<file path="src/rtl/out_drain_scheduler_pkg.sv">
// Shared constants for the output-buffer drain scheduler.
// Holds the FSM state encoding, lane/beat geometry and the per-lane base
// address pattern: lane i = {row (8-i) mod 8, col 7-i}.
package out_drain_pkg;

    localparam int LANE_DATA_W    = 8;
    localparam int LANE_ADDR_W    = 6;
    localparam int ROW_W          = 3;
    localparam int COL_W          = 3;
    localparam int NUM_LANES      = 8;
    localparam int BEATS_PER_TILE = 8;

    localparam logic [1:0] ST_IDLE = 2'd0;
    localparam logic [1:0] ST_FILL = 2'd1;
    localparam logic [1:0] ST_RUN  = 2'd2;
    localparam logic [1:0] ST_DONE = 2'd3;

    // Lane 7 in the top slice, lane 0 in the bottom slice.
    localparam logic [NUM_LANES*LANE_ADDR_W-1:0] BASE_PATTERN = {
        6'h08, 6'h11, 6'h1A, 6'h23, 6'h2C, 6'h35, 6'h3E, 6'h07
    };

    // One lane per data byte, and row+col must exactly fill a lane address.
    localparam bit LANE_CFG_OK = (NUM_LANES == LANE_DATA_W) &&
                                 (ROW_W + COL_W == LANE_ADDR_W);

    function automatic logic [ROW_W-1:0] base_row(input int lane);
        return BASE_PATTERN[lane*LANE_ADDR_W + COL_W +: ROW_W];
    endfunction

    function automatic logic [COL_W-1:0] base_col(input int lane);
        return BASE_PATTERN[lane*LANE_ADDR_W +: COL_W];
    endfunction

endpackage

</file>
<file path="src/rtl/out_drain_scheduler_if.sv">
// Handshake/bus bundle between the compute controller, the drain scheduler
// and the output-buffer write port.
//   start, num_tiles : request from controller
//   wr_ready         : output buffer accepts the current beat
//   wr_en, wr_addr   : per-lane strobes and addresses
//   tile_idx, busy, done : status back to controller
// master = requesting/testing side, slave = scheduler.
interface out_drain_scheduler_if
    import out_drain_pkg::*;
#(
    parameter int ADDR_SIZE = 6,
    parameter int TILE_CW   = 4
) ();

    logic                           start;
    logic [TILE_CW-1:0]             num_tiles;
    logic                           wr_ready;
    logic [NUM_LANES-1:0]           wr_en;
    logic [NUM_LANES*ADDR_SIZE-1:0] wr_addr;
    logic [TILE_CW-1:0]             tile_idx;
    logic                           busy;
    logic                           done;

    modport master (
        output start, num_tiles, wr_ready,
        input  wr_en, wr_addr, tile_idx, busy, done
    );

    modport slave (
        input  start, num_tiles, wr_ready,
        output wr_en, wr_addr, tile_idx, busy, done
    );

endinterface

</file>
<file path="src/rtl/out_drain_scheduler_diag_addr_gen.sv">
// Diagonal address generator: 8 lanes whose row fields rotate one lane up on
// every step, column fields fixed at 7-i.
//   clk, rst : clock, synchronous active-high reset (loads base pattern)
//   load     : reload base pattern (has priority over step)
//   step     : rotate row fields, lane i takes lane (i-1 mod 8)
//   addr     : lane i address at [ADDR_SIZE*i +: ADDR_SIZE]
module diag_addr_gen
    import out_drain_pkg::*;
#(
    parameter int ADDR_SIZE = 6
) (
    input  logic                           clk,
    input  logic                           rst,
    input  logic                           load,
    input  logic                           step,
    output logic [NUM_LANES*ADDR_SIZE-1:0] addr
);

    logic [ROW_W-1:0] row_q [NUM_LANES];
    logic [ROW_W-1:0] row_d [NUM_LANES];

    // Next row fields: reload, rotate, or hold.
    always_comb begin
        for (int i = 0; i < NUM_LANES; i++) begin
            if (load) begin
                row_d[i] = base_row(i);
            end else if (step) begin
                row_d[i] = row_q[(i + NUM_LANES - 1) % NUM_LANES];
            end else begin
                row_d[i] = row_q[i];
            end
        end
    end

    // Row field registers; reset restores the base pattern.
    always_ff @(posedge clk) begin
        if (rst) begin
            for (int i = 0; i < NUM_LANES; i++) begin
                row_q[i] <= base_row(i);
            end
        end else begin
            row_q <= row_d;
        end
    end

    for (genvar g = 0; g < NUM_LANES; g++) begin : g_lane
        assign addr[g*ADDR_SIZE +: ADDR_SIZE] = ADDR_SIZE'({row_q[g], base_col(g)});
    end

endmodule

</file>
<file path="src/rtl/out_drain_scheduler.sv">
// Output drain scheduler: after an accepted start, waits FILL_LAT cycles for
// the array to fill, then writes 8 beats per tile (8 lanes each) into the
// output buffer, honouring wr_ready back-pressure, for num_tiles tiles.
//   clk, rst : clock, synchronous active-high reset
//   bus      : slave side of out_drain_scheduler_if (start/num_tiles/wr_ready
//              in; wr_en/wr_addr/tile_idx/busy/done out, all registered)
module out_drain_scheduler
    import out_drain_pkg::*;
#(
    parameter int ADDR_SIZE = 6,
    parameter int FILL_LAT  = 15,
    parameter int TILE_CW   = 4
) (
    input  logic                  clk,
    input  logic                  rst,
    out_drain_scheduler_if.slave  bus
);

    // A zero-latency build still needs a 1-bit counter to keep widths legal.
    localparam int FILL_CW = (FILL_LAT > 0) ? $clog2(FILL_LAT + 1) : 1;
    localparam logic [FILL_CW-1:0] FILL_LAST = FILL_CW'((FILL_LAT > 0) ? FILL_LAT - 1 : 0);

    logic [1:0]               state_q,  state_d;
    logic [FILL_CW-1:0]       fill_q,   fill_d;
    logic [2:0]               beat_q,   beat_d;
    logic [TILE_CW-1:0]       tile_q,   tile_d;
    logic [TILE_CW-1:0]       ntiles_q, ntiles_d;
    logic [NUM_LANES-1:0]     wr_en_q,  wr_en_d;
    logic                     busy_q,   busy_d;
    logic                     done_q,   done_d;
    logic                     load_s;
    logic                     step_s;
    logic [NUM_LANES*ADDR_SIZE-1:0] addr_s;

    diag_addr_gen #(.ADDR_SIZE(ADDR_SIZE)) u_addr_gen (
        .clk  (clk),
        .rst  (rst),
        .load (load_s),
        .step (step_s),
        .addr (addr_s)
    );

    // FSM next state, counters and generator control.
    always_comb begin
        state_d  = state_q;
        fill_d   = fill_q;
        beat_d   = beat_q;
        tile_d   = tile_q;
        ntiles_d = ntiles_q;
        load_s   = 1'b0;
        step_s   = 1'b0;
        case (state_q)
            ST_IDLE: begin
                if (bus.start && (bus.num_tiles != {TILE_CW{1'b0}})) begin
                    ntiles_d = bus.num_tiles;
                    tile_d   = {TILE_CW{1'b0}};
                    fill_d   = {FILL_CW{1'b0}};
                    beat_d   = 3'd0;
                    load_s   = 1'b1;
                    state_d  = (FILL_LAT == 0) ? ST_RUN : ST_FILL;
                end else begin
                    state_d  = ST_IDLE;
                end
            end
            ST_FILL: begin
                if (fill_q == FILL_LAST) begin
                    fill_d  = {FILL_CW{1'b0}};
                    state_d = ST_RUN;
                end else begin
                    fill_d  = fill_q + FILL_CW'(1);
                end
            end
            ST_RUN: begin
                if (bus.wr_ready) begin
                    beat_d = beat_q + 3'd1;
                    if (beat_q == 3'(BEATS_PER_TILE - 1)) begin
                        // Tile boundary: restart the diagonal pattern either way.
                        load_s = 1'b1;
                        if (tile_q + TILE_CW'(1) == ntiles_q) begin
                            state_d = ST_DONE;
                        end else begin
                            tile_d  = tile_q + TILE_CW'(1);
                        end
                    end else begin
                        step_s = 1'b1;
                    end
                end else begin
                    beat_d = beat_q;
                end
            end
            ST_DONE: begin
                state_d = ST_IDLE;
            end
            default: begin
                state_d = ST_IDLE;
            end
        endcase
    end

    // Outputs are decoded from the next state so they are registered alongside it.
    always_comb begin
        wr_en_d = (state_d == ST_RUN) ? {NUM_LANES{1'b1}} : {NUM_LANES{1'b0}};
        busy_d  = (state_d != ST_IDLE);
        done_d  = (state_d == ST_DONE);
    end

    // State, counter and output registers.
    always_ff @(posedge clk) begin
        if (rst) begin
            state_q  <= ST_IDLE;
            fill_q   <= {FILL_CW{1'b0}};
            beat_q   <= 3'd0;
            tile_q   <= {TILE_CW{1'b0}};
            ntiles_q <= {TILE_CW{1'b0}};
            wr_en_q  <= {NUM_LANES{1'b0}};
            busy_q   <= 1'b0;
            done_q   <= 1'b0;
        end else begin
            state_q  <= state_d;
            fill_q   <= fill_d;
            beat_q   <= beat_d;
            tile_q   <= tile_d;
            ntiles_q <= ntiles_d;
            wr_en_q  <= wr_en_d;
            busy_q   <= busy_d;
            done_q   <= done_d;
        end
    end

    assign bus.wr_en    = wr_en_q;
    assign bus.wr_addr  = addr_s;
    assign bus.tile_idx = tile_q;
    assign bus.busy     = busy_q;
    assign bus.done     = done_q;

endmodule

</file>
<file path="src/flat_wrapper.sv">
// flat-port wrapper written by rule: the top's interface ports become plain ports
module out_drain_scheduler_flat import out_drain_pkg::*;
#(
    parameter int ADDR_SIZE = 6,
    parameter int FILL_LAT  = 15,
    parameter int TILE_CW   = 4
)
  (clk, rst, bus_start, bus_num_tiles, bus_wr_ready, bus_wr_en, bus_wr_addr, bus_tile_idx, bus_busy, bus_done);
  out_drain_scheduler_if #(.ADDR_SIZE(ADDR_SIZE), .TILE_CW(TILE_CW)) bus_i ();
  input  logic clk;
  input  logic rst;
  input wire logic [$bits(bus_i.start)-1:0] bus_start;
  input wire logic [$bits(bus_i.num_tiles)-1:0] bus_num_tiles;
  input wire logic [$bits(bus_i.wr_ready)-1:0] bus_wr_ready;
  output wire logic [$bits(bus_i.wr_en)-1:0] bus_wr_en;
  output wire logic [$bits(bus_i.wr_addr)-1:0] bus_wr_addr;
  output wire logic [$bits(bus_i.tile_idx)-1:0] bus_tile_idx;
  output wire logic [$bits(bus_i.busy)-1:0] bus_busy;
  output wire logic [$bits(bus_i.done)-1:0] bus_done;
  assign bus_i.start = bus_start;
  assign bus_i.num_tiles = bus_num_tiles;
  assign bus_i.wr_ready = bus_wr_ready;
  assign bus_wr_en = bus_i.wr_en;
  assign bus_wr_addr = bus_i.wr_addr;
  assign bus_tile_idx = bus_i.tile_idx;
  assign bus_busy = bus_i.busy;
  assign bus_done = bus_i.done;
  out_drain_scheduler #(.ADDR_SIZE(ADDR_SIZE), .FILL_LAT(FILL_LAT), .TILE_CW(TILE_CW)) u_core (.clk(clk), .rst(rst), .bus(bus_i));
endmodule
</file>
<file path="config.mk">
export PLATFORM = ihp-sg13g2
export DESIGN_NAME = out_drain_scheduler_flat
export DESIGN_NICKNAME = d
export VERILOG_FILES = /design/src/rtl/out_drain_scheduler_pkg.sv /design/src/rtl/out_drain_scheduler_if.sv /design/src/rtl/out_drain_scheduler_diag_addr_gen.sv /design/src/rtl/out_drain_scheduler.sv /design/src/flat_wrapper.sv
export SDC_FILE = /design/constraint.sdc
export NUM_CORES = 1
export LEC_CHECK = 0
export BUFFER_PORTS_ARGS = -buffer_cell sg13g2_buf_2
export CORE_ASPECT_RATIO = 0.8
export CORE_MARGIN = 25
export CORE_UTILIZATION = 43
export DETAILED_ROUTE_END_ITERATION = 12
export PLACE_DENSITY_LB_ADDON = 0.15
export SKIP_LAST_GASP = 1
export SLEW_MARGIN = 5
export SYNTH_ARGS = -nofsm -noshare
export SYNTH_HDL_FRONTEND = slang
export SYNTH_SLANG_ARGS = --single-unit
export TNS_END_PERCENT = 50
</file>
<file path="constraint.sdc">
create_clock -name clk -period 1.25 [get_ports clk]
set_input_delay 0.0625 -clock clk [delete_from_list [all_inputs] [get_ports clk]]
set_output_delay 0.0625 -clock clk [all_outputs]
set_load 0.02 [all_outputs]
</file>
<file path="ihp-sg13g2_excerpts/config.mk">
# Excerpt of ihp-sg13g2/config.mk
# A value set with ?= is a default, which the design's own settings replace.
export DONT_USE_CELLS += \
sg13g2_lgcp_1 \
sg13g2_sighold \
sg13g2_slgcp_1 \
sg13g2_dfrbp_2
export MIN_ROUTING_LAYER    ?= Metal2
export MAX_ROUTING_LAYER    ?= Metal5
</file>
<file path="ihp-sg13g2_excerpts/tech.lef">
# Excerpt of ihp-sg13g2/lef/sg13g2_tech.lef
LAYER Metal2
  TYPE ROUTING ;
  DIRECTION VERTICAL ;
  PITCH 0.48 ;
  WIDTH 0.20 ;
END Metal2
LAYER Metal3
  TYPE ROUTING ;
  DIRECTION HORIZONTAL ;
  PITCH 0.42 ;
  WIDTH 0.20 ;
END Metal3
LAYER Metal4
  TYPE ROUTING ;
  DIRECTION VERTICAL ;
  PITCH 0.48 ;
  WIDTH 0.20 ;
END Metal4
LAYER Metal5
  TYPE ROUTING ;
  DIRECTION HORIZONTAL ;
  PITCH 0.42 ;
  WIDTH 0.20 ;
END Metal5
# Excerpt of ihp-sg13g2/lef/sg13g2_stdcell.lef
SITE CoreSite
  CLASS CORE ;
  SIZE 0.48 BY 3.78 ;
END CoreSite
</file>
<file path="ihp-sg13g2_excerpts/setRC.tcl">
# Excerpt of ihp-sg13g2/setRC.tcl
# Resistance in kohm and capacitance in pF, per um of wire. Final timing uses extracted values instead.
set_layer_rc -layer Metal2 -resistance 2.53519E-03 -capacitance 1.69121E-04
set_layer_rc -layer Metal3 -resistance 1.54329E-03 -capacitance 1.82832E-04
set_layer_rc -layer Metal4 -resistance 6.31424E-04 -capacitance 1.66454E-04
set_layer_rc -layer Metal5 -resistance 6.84051E-04 -capacitance 8.57431E-05
set_wire_rc -signal -resistance 2.07259E-03 -capacitance 1.73072E-04
set_wire_rc -clock -resistance 2.48603E-03 -capacitance 1.44812E-04
</file>
<file path="ihp-sg13g2_excerpts/cells.lib">
/* An excerpt, not the whole library; the values are those that the flow read. It holds, for a
   selection of cell families, the type with the most instances after synthesis (run 1). It also
   covers part of the worst setup path after layout (run 1). Delay tables are given for some arcs of
   that path, cut to the rows and columns near its slews and loads. Of an arc's conditions, only
   those that set its delay on the path are kept. Everything else is left out. */
/* ihp-sg13g2/lib/sg13g2_stdcell_typ_1p20V_25C.lib */
library (sg13g2_stdcell_typ_1p20V_25C) {
  delay_model : table_lookup;
  capacitive_load_unit (1,pf);
  leakage_power_unit : "1pW";
  time_unit : "1ns";
  voltage_unit : "1V";
  nom_temperature : 25;
  nom_voltage : 1.2;
  operating_conditions (sg13g2_stdcell_typ_1p20V_25C) {
    process : 1;
    temperature : 25;
    voltage : 1.2;
  }
  lu_table_template (TIMING_DELAY_7x7ds1) {
    variable_1 : input_net_transition;
    variable_2 : total_output_net_capacitance;
  }
  cell (sg13g2_a21oi_1) {
    area : 9.072;
    cell_leakage_power : 114.477;
    pin (Y) {
      direction : "output";
      function : "!((A1*A2)+B1)";
      max_capacitance : 0.3;
    }
    pin (A1) {
      direction : "input";
      capacitance : 0.00301392;
    }
    pin (A2) {
      direction : "input";
      capacitance : 0.00304949;
    }
    pin (B1) {
      direction : "input";
      capacitance : 0.00287829;
    }
  }
  cell (sg13g2_a221oi_1) {
    area : 14.5152;
    pin (Y) {
      direction : "output";
      function : "!((A1*A2)+(B1*B2)+C1)";
      max_capacitance : 0.3;
      timing () {
        related_pin : "B1";
        timing_sense : negative_unate;
        timing_type : combinational;
        when : "(A1 * !A2 * B2 * !C1)";
        cell_rise (TIMING_DELAY_7x7ds1) {
          index_1 ("0.0186, 0.0966, 0.174");
          index_2 ("0.001, 0.0234");
          values ( \
            "0.0954356, 0.296232", \
            "0.122105, 0.32595", \
            "0.141586, 0.351917" \
          );
        }
      }
    }
    pin (A1) {
      direction : "input";
      capacitance : 0.00296655;
    }
    pin (A2) {
      direction : "input";
      capacitance : 0.00300247;
    }
    pin (B1) {
      direction : "input";
      capacitance : 0.00292453;
    }
    pin (B2) {
      direction : "input";
      capacitance : 0.00302059;
    }
    pin (C1) {
      direction : "input";
      capacitance : 0.0028559;
    }
  }
  cell (sg13g2_and2_1) {
    area : 9.072;
    pin (X) {
      direction : "output";
      function : "(A*B)";
      max_capacitance : 0.3;
      timing () {
        related_pin : "B";
        timing_sense : positive_unate;
        timing_type : combinational;
        cell_fall (TIMING_DELAY_7x7ds1) {
          index_1 ("0.0966, 0.174");
          index_2 ("0.001, 0.0234, 0.039");
          values ( \
            "0.0973659, 0.155017, 0.190214", \
            "0.120862, 0.179861, 0.215178" \
          );
        }
      }
    }
    pin (A) {
      direction : "input";
      capacitance : 0.00254256;
    }
    pin (B) {
      direction : "input";
      capacitance : 0.00253612;
    }
  }
  cell (sg13g2_buf_1) {
    area : 7.2576;
    cell_leakage_power : 110.317;
    pin (X) {
      direction : "output";
      function : "A";
      max_capacitance : 0.3;
    }
    pin (A) {
      direction : "input";
      capacitance : 0.00226339;
    }
  }
  cell (sg13g2_dfrbpq_1) {
    area : 48.9888;
    cell_leakage_power : 510.516;
    pin (Q) {
      direction : "output";
      function : "IQ";
      max_capacitance : 0.3;
    }
    pin (CLK) {
      direction : "input";
      capacitance : 0.00276968;
    }
    pin (D) {
      direction : "input";
      capacitance : 0.00141962;
    }
    pin (RESET_B) {
      direction : "input";
      capacitance : 0.00508666;
    }
    ff (IQ,IQN) {
      clear : "RESET_B'";
      clocked_on : "CLK";
      next_state : "D";
    }
  }
  cell (sg13g2_dfrbpq_2) {
    area : 50.8032;
    pin (Q) {
      direction : "output";
      function : "IQ";
      max_capacitance : 0.6;
      timing () {
        related_pin : "CLK";
        timing_sense : non_unate;
        timing_type : rising_edge;
        cell_fall (TIMING_DELAY_7x7ds1) {
          index_1 ("0.0186, 0.0966");
          index_2 ("0.001, 0.0468, 0.078");
          values ( \
            "0.166796, 0.229169, 0.264228", \
            "0.204373, 0.266674, 0.301771" \
          );
        }
      }
    }
    pin (CLK) {
      direction : "input";
      capacitance : 0.00277906;
    }
    pin (D) {
      direction : "input";
      capacitance : 0.00142328;
    }
    pin (RESET_B) {
      direction : "input";
      capacitance : 0.00513072;
    }
    ff (IQ,IQN) {
      clear : "RESET_B'";
      clocked_on : "CLK";
      next_state : "D";
    }
  }
  cell (sg13g2_nand2_1) {
    area : 7.2576;
    cell_leakage_power : 81.2456;
    pin (Y) {
      direction : "output";
      function : "!(A*B)";
      max_capacitance : 0.3;
    }
    pin (A) {
      direction : "input";
      capacitance : 0.00288593;
    }
    pin (B) {
      direction : "input";
      capacitance : 0.00297812;
    }
  }
  cell (sg13g2_nor2_1) {
    area : 7.2576;
    cell_leakage_power : 82.9235;
    pin (Y) {
      direction : "output";
      function : "!(A+B)";
      max_capacitance : 0.3;
    }
    pin (A) {
      direction : "input";
      capacitance : 0.00304068;
    }
    pin (B) {
      direction : "input";
      capacitance : 0.00291906;
    }
  }
  cell (sg13g2_nor2_2) {
    area : 10.8864;
    pin (Y) {
      direction : "output";
      function : "!(A+B)";
      max_capacitance : 0.3;
      timing () {
        related_pin : "B";
        timing_sense : negative_unate;
        timing_type : combinational;
        cell_fall (TIMING_DELAY_7x7ds1) {
          index_1 ("0.174, 0.3294, 0.6408");
          index_2 ("0.001, 0.0234, 0.039");
          values ( \
            "0.0485818, 0.112864, 0.141504", \
            "0.060578, 0.150354, 0.188545", \
            "0.0757694, 0.202549, 0.257308" \
          );
        }
      }
    }
    pin (A) {
      direction : "input";
      capacitance : 0.00580332;
    }
    pin (B) {
      direction : "input";
      capacitance : 0.00560432;
    }
  }
  cell (sg13g2_xnor2_1) {
    area : 14.5152;
    pin (Y) {
      direction : "output";
      function : "!(A^B)";
      max_capacitance : 0.3;
      timing () {
        related_pin : "B";
        timing_sense : positive_unate;
        timing_type : combinational;
        when : "A";
        cell_fall (TIMING_DELAY_7x7ds1) {
          index_1 ("0.0186, 0.0966");
          index_2 ("0.001, 0.0234");
          values ( \
            "0.0719399, 0.16319", \
            "0.103958, 0.197621" \
          );
        }
      }
    }
    pin (A) {
      direction : "input";
      capacitance : 0.00562179;
    }
    pin (B) {
      direction : "input";
      capacitance : 0.00508831;
    }
  }
}
</file>
# Yosys cells after proc, flatten, opt, wreduce, memory -nomap -nowiden
# Index checks and enable logic that the tools add are counted.
# classes
add_sub_neg,3
eq_ne,12
n_mux,24
reduce_logical,11
# op_table
cell,count
$mux W4,5
$pmux W4 S2,2
$add A4 B1 Y4 const B,2
$eq A2 B2 Y1 const B,4
$mux W2,4
$mux W8,1
$pmux W2 S4,1
$mux W1,7
$mux W3,2
$pmux W3 S2,1
$reduce_bool A2 Y1,3
$reduce_and A5 Y1,1
$eq A4 B4 Y1,1
$eq A4 B4 Y1 const B,1
$ne A2 B1 Y1 const B,2
$ne A2 B2 Y1 const B,2
$reduce_and A2 Y1,2
$reduce_bool A4 Y1,1
$add A3 B1 Y3 const B,1
$eq A3 B3 Y1 const B,1
$reduce_and A3 Y1,1
$eq A2 B1 Y1 const B,1
$logic_not A2 Y1,1
$pmux W1 S2,1
other kinds (2),2
# totals
reg_bits,51
in_bits,8
out_inout_bits,62
word_cells,66

# Logic depth before layout (Yosys ltp)
# Gate-level depths: netlist (run 1).
# logic_depth
word_depth,8
depth_mapped,7
ltp_nobuf,6

# Hierarchy
# Synthesis (run 1) repeated with hierarchy kept, for this count alone.
# hier_totals
cells_unflattened,269
area_unflattened_um2,4227.5
# by_module_without_submodules
mod,instances,cells_per_inst,area_per_inst_um2,seq_area_each_um2
diag_addr_gen,1,131,2175.5,1175.7
out_drain_scheduler,1,138,2052.0,979.8

# Worst setup path after synthesis (run 1)
# No wires, ideal clock.
# synth_path
path_type,reg2reg
start,register u_core.tile_q[1] (netlist: u_core.bus.tile_idx[1])
end,register u_core.wr_en_q[6] (netlist: u_core.bus.wr_en[6])
setup_time_ns,0.117
arrival_time_ns,1.053
t_required_ns,1.133
setup_slack_ns,0.080
path_stages_with_launch,7
path_buffers,0
period_less_slack_ns,1.170
cell_sequence,dfrbpq_1 > nand2_2 > and3_1 > a221oi_1 > nor2_2 > a221oi_1 > and2_1
# synth_via
elab_chain_len,8
# synth_rtl
item,line,rtl
"start, declared",out_drain_scheduler.sv:26,"logic [TILE_CW-1:0] tile_q, tile_d;"
"start signal, assigned",out_drain_scheduler.sv:113,tile_q <= {TILE_CW{1'b0}};
"start signal, assigned",out_drain_scheduler.sv:122,tile_q <= tile_d;
$add A4 B1 Y4,out_drain_scheduler.sv:79,if (tile_q + TILE_CW'(1) == ntiles_q) begin
$eq A4 B4 Y1,out_drain_scheduler.sv:79,
$mux W2,out_drain_scheduler.sv:79,
$mux W2,out_drain_scheduler.sv:76,if (beat_q == 3'(BEATS_PER_TILE - 1)) begin
$mux W2,out_drain_scheduler.sv:74,if (bus.wr_ready) begin
$pmux W2 S4,out_drain_scheduler.sv:52,case (state_q)
$eq A2 B2 Y1,out_drain_scheduler.sv:102,wr_en_d = (state_d == ST_RUN) ? {NUM_LANES{1'b1}} : {NUM_LANES{1'b0}};
$mux W8,out_drain_scheduler.sv:102,
"end signal, assigned",out_drain_scheduler.sv:115,wr_en_q <= {NUM_LANES{1'b0}};
"end signal, assigned",out_drain_scheduler.sv:124,wr_en_q <= wr_en_d;
"end, declared",out_drain_scheduler.sv:28,"logic [NUM_LANES-1:0] wr_en_q, wr_en_d;"
# No other way between the ends.
# A chain may end at the register's enable or synchronous reset.

# Worst setup path after layout (run 1)
# layout_path
start,register u_core.tile_q[3] (netlist: u_core.bus.tile_idx[3])
end,register u_core.wr_en_q[6] (netlist: u_core.bus.wr_en[6])
# The elaborated chain is that of the path after synthesis.

# Use of the excerpt's cells after synthesis (run 1)
# synth_cells_by_type
cell,count,total_area_um2
nand2_1,58,420.9
dfrbpq_1,44,2155.5
buf_1,40,290.3
a21oi_1,26,235.9
nor2_1,11,79.8
and2_1,3,27.2
a221oi_1,2,29.0
xnor2_1,2,29.0
nor2_2,1,10.9
other types (21),78,783.7
all cells,265,4062.4

# Slew, load and delay along the final worst setup path (run 1)
# Loads are pin plus wire capacitance. Wire resistance can move a delay away from a plain table lookup.
# layout_launch
path_type,reg2reg
launch_clock_arrival_ns,0.2336
# layout_arcs
cell,pins,edges,wire_delay_in_ns,in_slew_ns,load_cap_pF,cell_delay_ns
dfrbpq_2,CLK -> Q,rise -> fall,0.0000,0.0465,0.0174,0.2024
xnor2_1,B -> Y,fall -> fall,0.0002,0.0394,0.0154,0.1393
and2_1,B -> X,fall -> fall,0.0001,0.1065,0.0066,0.1147
a221oi_1,B1 -> Y,fall -> rise,0.0001,0.0324,0.0138,0.2152
nor2_2,B -> Y,rise -> fall,0.0002,0.2313,0.0256,0.1312
a221oi_1,B1 -> Y,fall -> rise,0.0002,0.0890,0.0080,0.1830
and2_1,B -> X,rise -> rise,0.0000,0.1724,0.0016,0.1243
# layout_capture
arrival_time_ns,1.3446
t_required_ns,1.3703
setup_slack_ns,0.0256

==> results of run 1 <==
area by class of cell:
cell class	instances	area (µm²)
Fill cell	530	3930
Sequential cell	44	2160
Multi-Input combinational cell	168	1550
Timing Repair Buffer	74	657
Tie cell	68	494
Clock buffer	9	131
Inverter	8	43.5
Clock inverter	4	21.8
metrics by stage:
stage               area [µm²]  instances  utilization, %
floorplan                 4540        331               -
global placement          4770        354            53.1
detailed placement        4770        354            53.1
CTS                       4970        370            55.4
global route              5050        375            56.3
finish                    5050        375            56.3
per-layer routing:
layer / GRT usage (%) / vias to the layer above / wire (µm) / share of wire [%]
Metal4: 0 / 0 / 57 / 0.71
Metal5: 0 / - / 0 / 0
Metal3: 8.57 / 20 / 3840 / 48
Metal1: - / 1033 / - / -
Metal2: 11.7 / 852 / 4100 / 51
power by group:
group	internal [mW]	total [mW]	switching (mW)
Combinational	0.0480	0.155	0.107
Clock	0.274	0.592	0.317
Sequential	1.86	1.87	0.0100
worst max path at each step:
stage / to / cells past startpoint
after floorplan: u_core.bus.wr_en[6] / 6
after global placement: u_core.bus.wr_en[6] / 6
after detailed placement: u_core.bus.tile_idx[1] / 6
after CTS: u_core.u_addr_gen.addr[5] / 8
after global routing: u_core.bus.wr_en[6] / 6
final: u_core.bus.wr_en[6] / 6
worst max-delay path, stage by stage (launching register included):
cell and delay (ps):
dfrbpq_2 200, xnor2_1 140, and2_1 110, a221oi_1 220
nor2_2 130, a221oi_1 180, and2_1 120
cells in the final DEF, fill, tap and decap left out, types with 2 or more instances in the layout:
cell	Yosys	routed
nand3_1	17	17
a22oi_1	2	2
and2_1	3	3
tielo	1	12
nor2b_1	5	5
a21o_1	2	2
dlygate4sd3_1	0	3
nand2_1	58	58
o21ai_1	10	10
or3_1	4	4
xnor2_1	2	2
buf_2	2	47
xor2_1	2	2
a21oi_1	26	25
nand2b_1	5	4
inv_1	8	12
buf_4	0	10
nor2b_2	2	2
tiehi	1	56
dfrbpq_1	44	42
nor4_2	1	3
dfrbpq_2	0	2
nand2_2	2	2
nor3_1	5	5
nor2_1	11	11
buf_1	40	23
and3_1	3	3
mux2_1	2	2
a221oi_1	2	2
logic make-up after synthesis:
kind of cell,count (synthesis),synth area share (%)
and+or+nand+nor,120,25.1
buffers and inverters,51,9.25
DFF,44,53.1
AOI/OAI and AO/OA,42,9.91
xor gates and xnor gates,4,1.43
muxes,2,0.893
other,2,0.357
registers in the layout (all words and copies together) (netlist names), 2 cells and up:
register,count
u_core.bus.tile_idx,4
u_core.u_addr_gen.addr,24
u_core.beat_q,3
u_core.fill_q,4
u_core.state_q,2
u_core.ntiles_q,4
cell usage after synthesis:
cell type	number	area, µm²
tiehi	1	7.26
buf_1	40	290
o21ai_1	10	90.7
nor2b_2	2	25.4
buf_2	2	18.1
a22oi_1	2	21.7
or3_1	4	50.8
buf_8	1	23.6
and3_1	3	38.1
nand2b_1	5	45.4
xor2_1	2	29.0
xnor2_1	2	29.0
nand2_2	2	21.8
inv_1	8	43.5
nor2b_1	5	45.4
dfrbpq_1	44	2160
nand3_1	17	154
nor2_2	1	10.9
a221oi_1	2	29.0
and2_1	3	27.2
nor4_1	2	21.8
nand4_1	1	10.9
tielo	1	7.26
nor4_2	1	21.8
a21oi_1	26	236
mux2_1	2	36.3
nor3_1	5	45.4
a21o_1	2	25.4
nor2_1	11	79.8
nand2_1	58	421
repair_timing:
item	CTS	global route
gates resized for setup	0	9
endpoints found under the hold margin	3	0
setup buffers	0	6
setup endpoints to repair	0	38
hold buffers	3	0
==> run_results.csv, run 1 <==
group,metric,value,unit
status,status,"complete, no violations",
critical_path,critical_path_class,"flip-flop to flip-flop",
cts,h-tree-depth,3,
timing,rsz0062_at_grt,"true",
drt,ant_nets,0,
critical_path,critPathLaunch,"u_core.bus.tile_idx[3]",
critical_path,rr_worst_depth,6,
finish,area_growth,24.4,%
global_route,overflow,0,
floorplan,core,0.00898,mm²
power_and_ir_drop,totalPowerFinal,2.62,mW
timing,holdWs,32.3,ps
timing,worstMarginPinSlew,325,ps
global_route,grt_antenna_before_repair,0,
placement,io_buffer_count,45,
drt,first_iter_violations,123,
critical_path,r2r_slack,30,ps
timing,layout_min_cycle_time,1220,ps
global_route,first_global_vias,2013,
logic_synthesis,netlist-cell-type-count,30,
timing,timing.slew.headroom,87.1,%
cts,cts_inserted_buffers,9,
drt,drc,0,
power_and_ir_drop,ir_worst_vdd,4.65,mV
drt,wl_per_cell,21.3,µm
drt,first_pass_iters,4,
critical_path,arrival,1340,ps
critical_path,cp-start-kind,"flip-flop",
cts,cts_tree,"built",
cts,clk_latency,230,ps
floorplan,rows,22,
power_and_ir_drop,power_density,518,mW/mm²
job,maxCapViolCount,0,
finish,antenna_cells,0,
worst_hold_path,worstHoldPathType,"input port to flip-flop",
timing,tns,0,ps
critical_path,rr_startpoint,"u_core.bus.tile_idx[3]",
timing,final.setup_skew,3.79,ps
timing,setup-violations-final,0,
drt,routed_wl,8000,µm
logic_synthesis,ys_seq_area_share,53.1,%
worst_hold_path,holdPathEnd,"u_core.ntiles_q[1]",
logic_synthesis,syn_avg_cell_area,15.3,µm²
cts,root_buffer,"buf_4",
finish,drive_gt1_share,18.4,%
drt,viasPerCell,5.08,
floorplan,nWellTaps,0,
finish,final_nets,381,
placement,place_worst_setup_slack,66.2,ps
worst_hold_path,min_from,"bus_num_tiles[1]",
floorplan,die_w,159,µm
critical_path,endpoint_kind,"flip-flop",
timing,clock.fmax,0.817,GHz
timing,worst_slack,25.6,ps
floorplan,die_area,0.0217,mm²
critical_path,crit_fanout,6,
placement,hpwlAfterDp,6340,µm
global_route,grt_pass1_wl,12200,µm
timing,fin_crit_sh,97.9,%
floorplan,die_h,137,µm
placement,finalWeightedCongestion,0.511,
floorplan,initial_core_util,45.2,%
timing,finalHoldViolCount,0,
cts,clk_path_buf_depth,2,
power_and_ir_drop,p_leak,260,nW
logic_synthesis,yosys_warnings,1,
drt,vias,1905,
floorplan,ioPinCount,70,
logic_synthesis,syn_inst,265,
global_route,track_usage,4.98,%
logic_synthesis,synth_seq_cells,44,
worst_hold_path,whs_path_depth,3,
timing,drv_fanout,0,
cts,clock_sinks,44,
critical_path,timing.rr.end,"u_core.bus.wr_en[6]",
logic_synthesis,syn_area,0.00406,mm²
critical_path,crit_required,1370,ps
timing,slew_violations,0,
cts,clk_pin_slew_worst_paths,50,ps
global_route,grt_max_degree,9,
No activity file was read; power rests on OpenSTA's default activity.
==> run 2: changes to the inputs <==
--- a/config.mk
+++ b/config.mk
@@ -11,6 +11,7 @@
 export CORE_UTILIZATION = 43
 export DETAILED_ROUTE_END_ITERATION = 12
 export PLACE_DENSITY_LB_ADDON = 0.15
+export SETUP_SLACK_MARGIN = 0.15
 export SKIP_LAST_GASP = 1
 export SLEW_MARGIN = 5
 export SYNTH_ARGS = -nofsm -noshare
==> constraint.sdc (replaced) <==
create_clock -name clk -period 1.25 [get_ports clk]
set_input_delay 0.0625 -clock clk [delete_from_list [all_inputs] [get_ports clk]]
set_output_delay 0.0625 -clock clk [all_outputs]
set_load 0.005 [all_outputs]
==> run_results.csv, run 2 (synthesis gave the netlist of run 1 again) <==
group,metric,value,unit
power_and_ir_drop,p_leak,262,nW
critical_path,endpoint_kind,"flip-flop",
finish,drive_gt1_share,21.8,%
power_and_ir_drop,clockPowerShare,22.7,%
finish,antenna_cells,0,
global_route,overflow,0,
floorplan,core,0.00898,mm²
worst_hold_path,holdPathEnd,"u_core.ntiles_q[1]",
cts,clock_sinks,44,
finish,fin_area,0.00516,mm²
critical_path,timing.rr.end,"u_core.bus.tile_idx[3]",
drt,wl_per_cell,22.1,µm
timing,tns,0,ps
cts,clk_pin_slew_worst_paths,50,ps
global_route,grt_antenna_before_repair,0,
timing,rsz0062_at_grt,"true",
status,status,"complete, no violations",
timing,final.setup_skew,5.80,ps
worst_hold_path,whs_path_depth,3,
power_and_ir_drop,switching_share,15.8,%
placement,finalWeightedCongestion,0.551,
finish,instances_no_fill,385,
critical_path,r2r_slack,30,ps
power_and_ir_drop,totalPowerFinal,2.59,mW
drt,drc,0,
finish,area_growth,27.0,%
global_route,grt_pass1_wl,13000,µm
placement,place_inst,355,
placement,placed_cell_area,0.00478,mm²
power_and_ir_drop,power_density,503,mW/mm²
critical_path,crit_fanout,4,
worst_hold_path,worstHoldPathType,"input port to flip-flop",
timing,worstMarginPinSlew,242,ps
floorplan,initial_core_util,45.2,%
floorplan,die_w,159,µm
timing,worst_slack,28.4,ps
cts,h-tree-depth,3,
timing,timing.slew.headroom,90.4,%
critical_path,crit_required,1350,ps
floorplan,die_h,137,µm
cts,cts_inserted_buffers,9,
power_and_ir_drop,ir_worst_vdd,8.86,mV
critical_path,rr_startpoint,"u_core.bus.tile_idx[1]",
placement,io_buffer_count,45,
floorplan,nWellTaps,0,
finish,fill_cells,503,
global_route,track_usage,5.27,%
drt,routed_wl,8520,µm
timing,setup-violations-final,0,
job,maxCapViolCount,0,
power_and_ir_drop,combPwrFrac,5.0,%
timing,finalHoldViolCount,0,
critical_path,critical_path_class,"flip-flop to flip-flop",
finish,utilization,57.5,%
finish,final_cell_mix,"nand2_1 (57), tiehi (56), buf_2 (54)",
cts,cts_tree,"built",
timing,fin_crit_sh,97.7,%
finish,regArea,0.00216,mm²
cts,clk_latency,230,ps
placement,place_worst_setup_slack,49.0,ps
drt,viasPerCell,5.06,
floorplan,rows,22,
critical_path,cp-start-kind,"flip-flop",
drt,ant_nets,0,
finish,multi_input_area,0.00155,mm²
placement,hpwlAfterDp,6460,µm
power_and_ir_drop,p_switching,409,µW
finish,final_common_cell,"nand2_1",
global_route,grt_max_degree,9,
cts,clk_path_buf_depth,2,
drt,vias,1947,
critical_path,rr_worst_depth,6,
drt,first_iter_violations,155,
power_and_ir_drop,cell_internal_pwr,2.18,mW
finish,largest_reg_flops,24,
critical_path,arrival,1320,ps
timing,slew_violations,0,
cts,root_buffer,"buf_4",
drt,first_pass_iters,4,
power_and_ir_drop,seqPwrFrac,72.3,%
timing,holdWs,15.6,ps
worst_hold_path,min_from,"bus_num_tiles[1]",
global_route,first_global_vias,2038,
timing,layout_min_cycle_time,1220,ps
finish,final_nets,391,
floorplan,ioPinCount,70,
timing,clock.fmax,0.819,GHz
floorplan,die_area,0.0217,mm²
timing,drv_fanout,0,
==> run 2: cell count changes in the layout (fill, tap and decap cells not counted), sizes merged <==
cell and change:
dlygate4sd3 -2, buf +12
==> run 2: power groups by stage <==
| stage | clock [mW] | sequential (mW) | combinational, mW |
|---|---|---|---|
| CTS | 0.616 | 1.87 | 0.123 |
| detailed placement | 0 | 1.90 | 0.116 |
| finish | 0.589 | 1.87 | 0.131 |
| global placement | 0 | 1.90 | 0.116 |
| floorplan | 0 | 1.89 | 0.0979 |
| global route | 0.663 | 1.87 | 0.153 |
==> run 2: worst max-delay path, stage by stage, from the launching register on <==
cell,delay [ps]
dfrbpq_2,210
nand2_2,80
xor2_1,110
a221oi_1,240
o21ai_1,190
or3_1,180
a21oi_2,80
==> run 2: cell type report <==
cell class	instances	share of cell area (%)
flip-flops and latches	44	41.9
tie cells	68	9.56
multi-input cells	168	30.1
clock buffers	9	2.53
repair buffers	84	14.6
inverters	8	0.844
clock inverters	4	0.422
==> run 2: layer usage <==
metal | vias to the layer above | global-route usage [%] | wire length, µm
Metal5 | - | 0 | 0
Metal4 | 0 | 0 | 128
Metal2 | 859 | 12.3 | 4280
Metal1 | 1054 | - | -
Metal3 | 34 | 9.09 | 4110
==> run 2: worst max-delay path by stage <==
| stage | start | endpoint | slack (ps) |
|---|---|---|---|
| global route | u_core.ntiles_q[3] | u_core.bus.tile_idx[3] | -30 |
| CTS | u_core.bus.tile_idx[1] | u_core.bus.tile_idx[3] | 120 |
| global placement | u_core.bus.tile_idx[1] | u_core.bus.tile_idx[3] | 90 |
| detailed placement | u_core.bus.tile_idx[3] | u_core.bus.tile_idx[3] | 50 |
| finish | u_core.bus.tile_idx[1] | u_core.bus.tile_idx[3] | 30 |
| floorplan | u_core.bus.tile_idx[1] | u_core.bus.tile_idx[3] | 150 |
==> run 2: what timing repair did <==
item,4_1_cts,5_1_grt
resized for setup,6,15
pin swaps,11,6
hold buffers,1,0
endpoints found under the setup margin,8,30
setup buffers,9,7
endpoints found under the hold margin,1,0
==> run 3: changes to the inputs <==
==> constraint.sdc (replaced) <==
create_clock -name clk -period 1.2 [get_ports clk]
set_input_delay 0.06 -clock clk [delete_from_list [all_inputs] [get_ports clk]]
set_output_delay 0.06 -clock clk [all_outputs]
set_load 0.005 [all_outputs]
==> run_results.csv, run 3 (synthesis gave the netlist of run 1 again) <==
group,metric,value,unit
status,status,"finished, violations left",
status,violations,"setup timing",
finish,final_common_cell,"tiehi",
critical_path,critical_path_class,"flip-flop to flip-flop",
floorplan,die_area,0.0217,mm²
global_route,grt_pass1_wl,12700,µm
drt,wl_per_cell,21.2,µm
placement,place_inst,354,
finish,largest_reg_flops,24,
cts,clk_latency,230,ps
global_route,track_usage,5.09,%
timing,timing.slew.headroom,91.1,%
timing,clock.fmax,0.828,GHz
power_and_ir_drop,p_leak,249,nW
placement,hpwlAfterDp,6410,µm
floorplan,initial_core_util,45.2,%
finish,regArea,0.00217,mm²
cts,h-tree-depth,3,
drt,routed_wl,8470,µm
critical_path,cp-start-kind,"flip-flop",
critical_path,arrival,1300,ps
cts,clk_path_buf_depth,2,
timing,layout_min_cycle_time,1210,ps
drt,drc,0,
placement,place_worst_setup_slack,67.6,ps
timing,rsz0062_at_grt,"true",
finish,area_growth,30.4,%
cts,cts_inserted_buffers,9,
critical_path,crit_required,1300,ps
critical_path,endpoint_kind,"flip-flop",
timing,fin_crit_sh,101,%
cts,clock_sinks,44,
cts,clk_pin_slew_worst_paths,40,ps
drt,viasPerCell,4.93,
critical_path,r2r_slack,-8,ps
global_route,grt_antenna_before_repair,0,
timing,final.setup_skew,7.24,ps
floorplan,core,0.00898,mm²
worst_hold_path,worstHoldPathType,"input port to flip-flop",
timing,worst_slack,-8.22,ps
drt,ant_nets,0,
timing,worstMarginPinSlew,223,ps
finish,antenna_cells,0,
cts,cts_hold_buf,0,
job,maxCapViolCount,0,
global_route,first_global_vias,1999,
drt,dr_wl_metal4,136,µm
global_route,overflow,0,
floorplan,ioPinCount,70,
drt,maxUsedRoutingLayer,"Metal4",
drt,first_iter_violations,144,
timing,drv_fanout,0,
floorplan,rows,22,
drt,vias,1967,
placement,io_buffer_count,45,
timing,setup-violations-final,3,
critical_path,crit_fanout,4,
finish,drive_gt1_share,23.1,%
finish,multi_input_area,0.00156,mm²
drt,metal3_length,4150,µm
drt,first_pass_iters,4,
floorplan,nWellTaps,0,
power_and_ir_drop,power_density,516,mW/mm²
placement,finalWeightedCongestion,0.512,
floorplan,die_h,137,µm
global_route,grt_max_degree,9,
floorplan,die_w,159,µm
power_and_ir_drop,ir_worst_vdd,11.4,mV
timing,slew_violations,0,
finish,final_cell_mix,"tiehi (56), nand2_1 (55), buf_2 (54)",
cts,root_buffer,"buf_4",
finish,final_nets,402,
cts,cts_tree,"built",
finish,utilization,59.0,%
finish,fill_cells,512,
finish,instances_no_fill,399,
power_and_ir_drop,totalPowerFinal,2.73,mW
drt,metal2Wirelength,4180,µm
timing,finalHoldViolCount,0,
run 3: cell count changes in the layout (fill, tap and decap cells not counted), sizes merged:
cell         delta
buf            +15
dlygate4sd3     -1
run 3: cell type report:
| cell class | instances | area share [%] |
|---|---|---|
| sequential | 44 | 40.9 |
| multi-input combinational | 168 | 29.5 |
| timing repair buffer | 95 | 16.2 |
| tie | 68 | 9.32 |
| clock buffer | 12 | 2.88 |
| inverter | 8 | 0.822 |
| clock inverter | 4 | 0.411 |
run 3: routing by layer:
| metal | track usage, % | vias to the layer above |
|---|---|---|
| Metal2 | 11.8 | 862 |
| Metal1 | - | 1076 |
| Metal5 | 0 | - |
| Metal3 | 8.86 | 29 |
| Metal4 | 0 | 0 |
run 3: power by group:
group / internal, mW / switching [mW]
clock network: 0.313 / 0.327
logic: 0.0496 / 0.0910
registers: 1.94 / 0.0104
run 3: path summary, 6_finish.rpt:
check                                   startpoint                endpoint  cells after the start
worst max-delay path            u_core.ntiles_q[3]  u_core.bus.tile_idx[3]                      6
worst min-delay path              bus_num_tiles[3]      u_core.ntiles_q[3]                      3
worst max register to register  u_core.ntiles_q[3]  u_core.bus.tile_idx[3]                      6
worst min register to register    u_core.beat_q[2]        u_core.beat_q[2]                      2
run 3: timing repair:
item / 4_1_cts / 5_1_grt
gates resized for setup: 1 / 21
setup endpoints to repair: 28 / 39
setup buffers: 12 / 17
pin swaps: 6 / 16
run 3: per-stage QoR:
| stage | cell area, µm² | hold WS (ps) | setup TNS [ps] |
|---|---|---|---|
| CTS | 5070 | 0.248 | 0 |
| detailed placement | 4810 | 246 | 0 |
| floorplan | 4550 | 166 | 0 |
| finish | 5300 | 11.3 | -9.86 |
| global route | 5300 | 3.20 | -576 |
| global placement | 4810 | 243 | 0 |
run 3: critical path: stages, from the launching register on:
cell and delay, ps:
dfrbpq_2 190, xnor2_1 140, and2_1 110, a221oi_1 220, o21ai_1 170, or3_1 160
a21oi_1 80
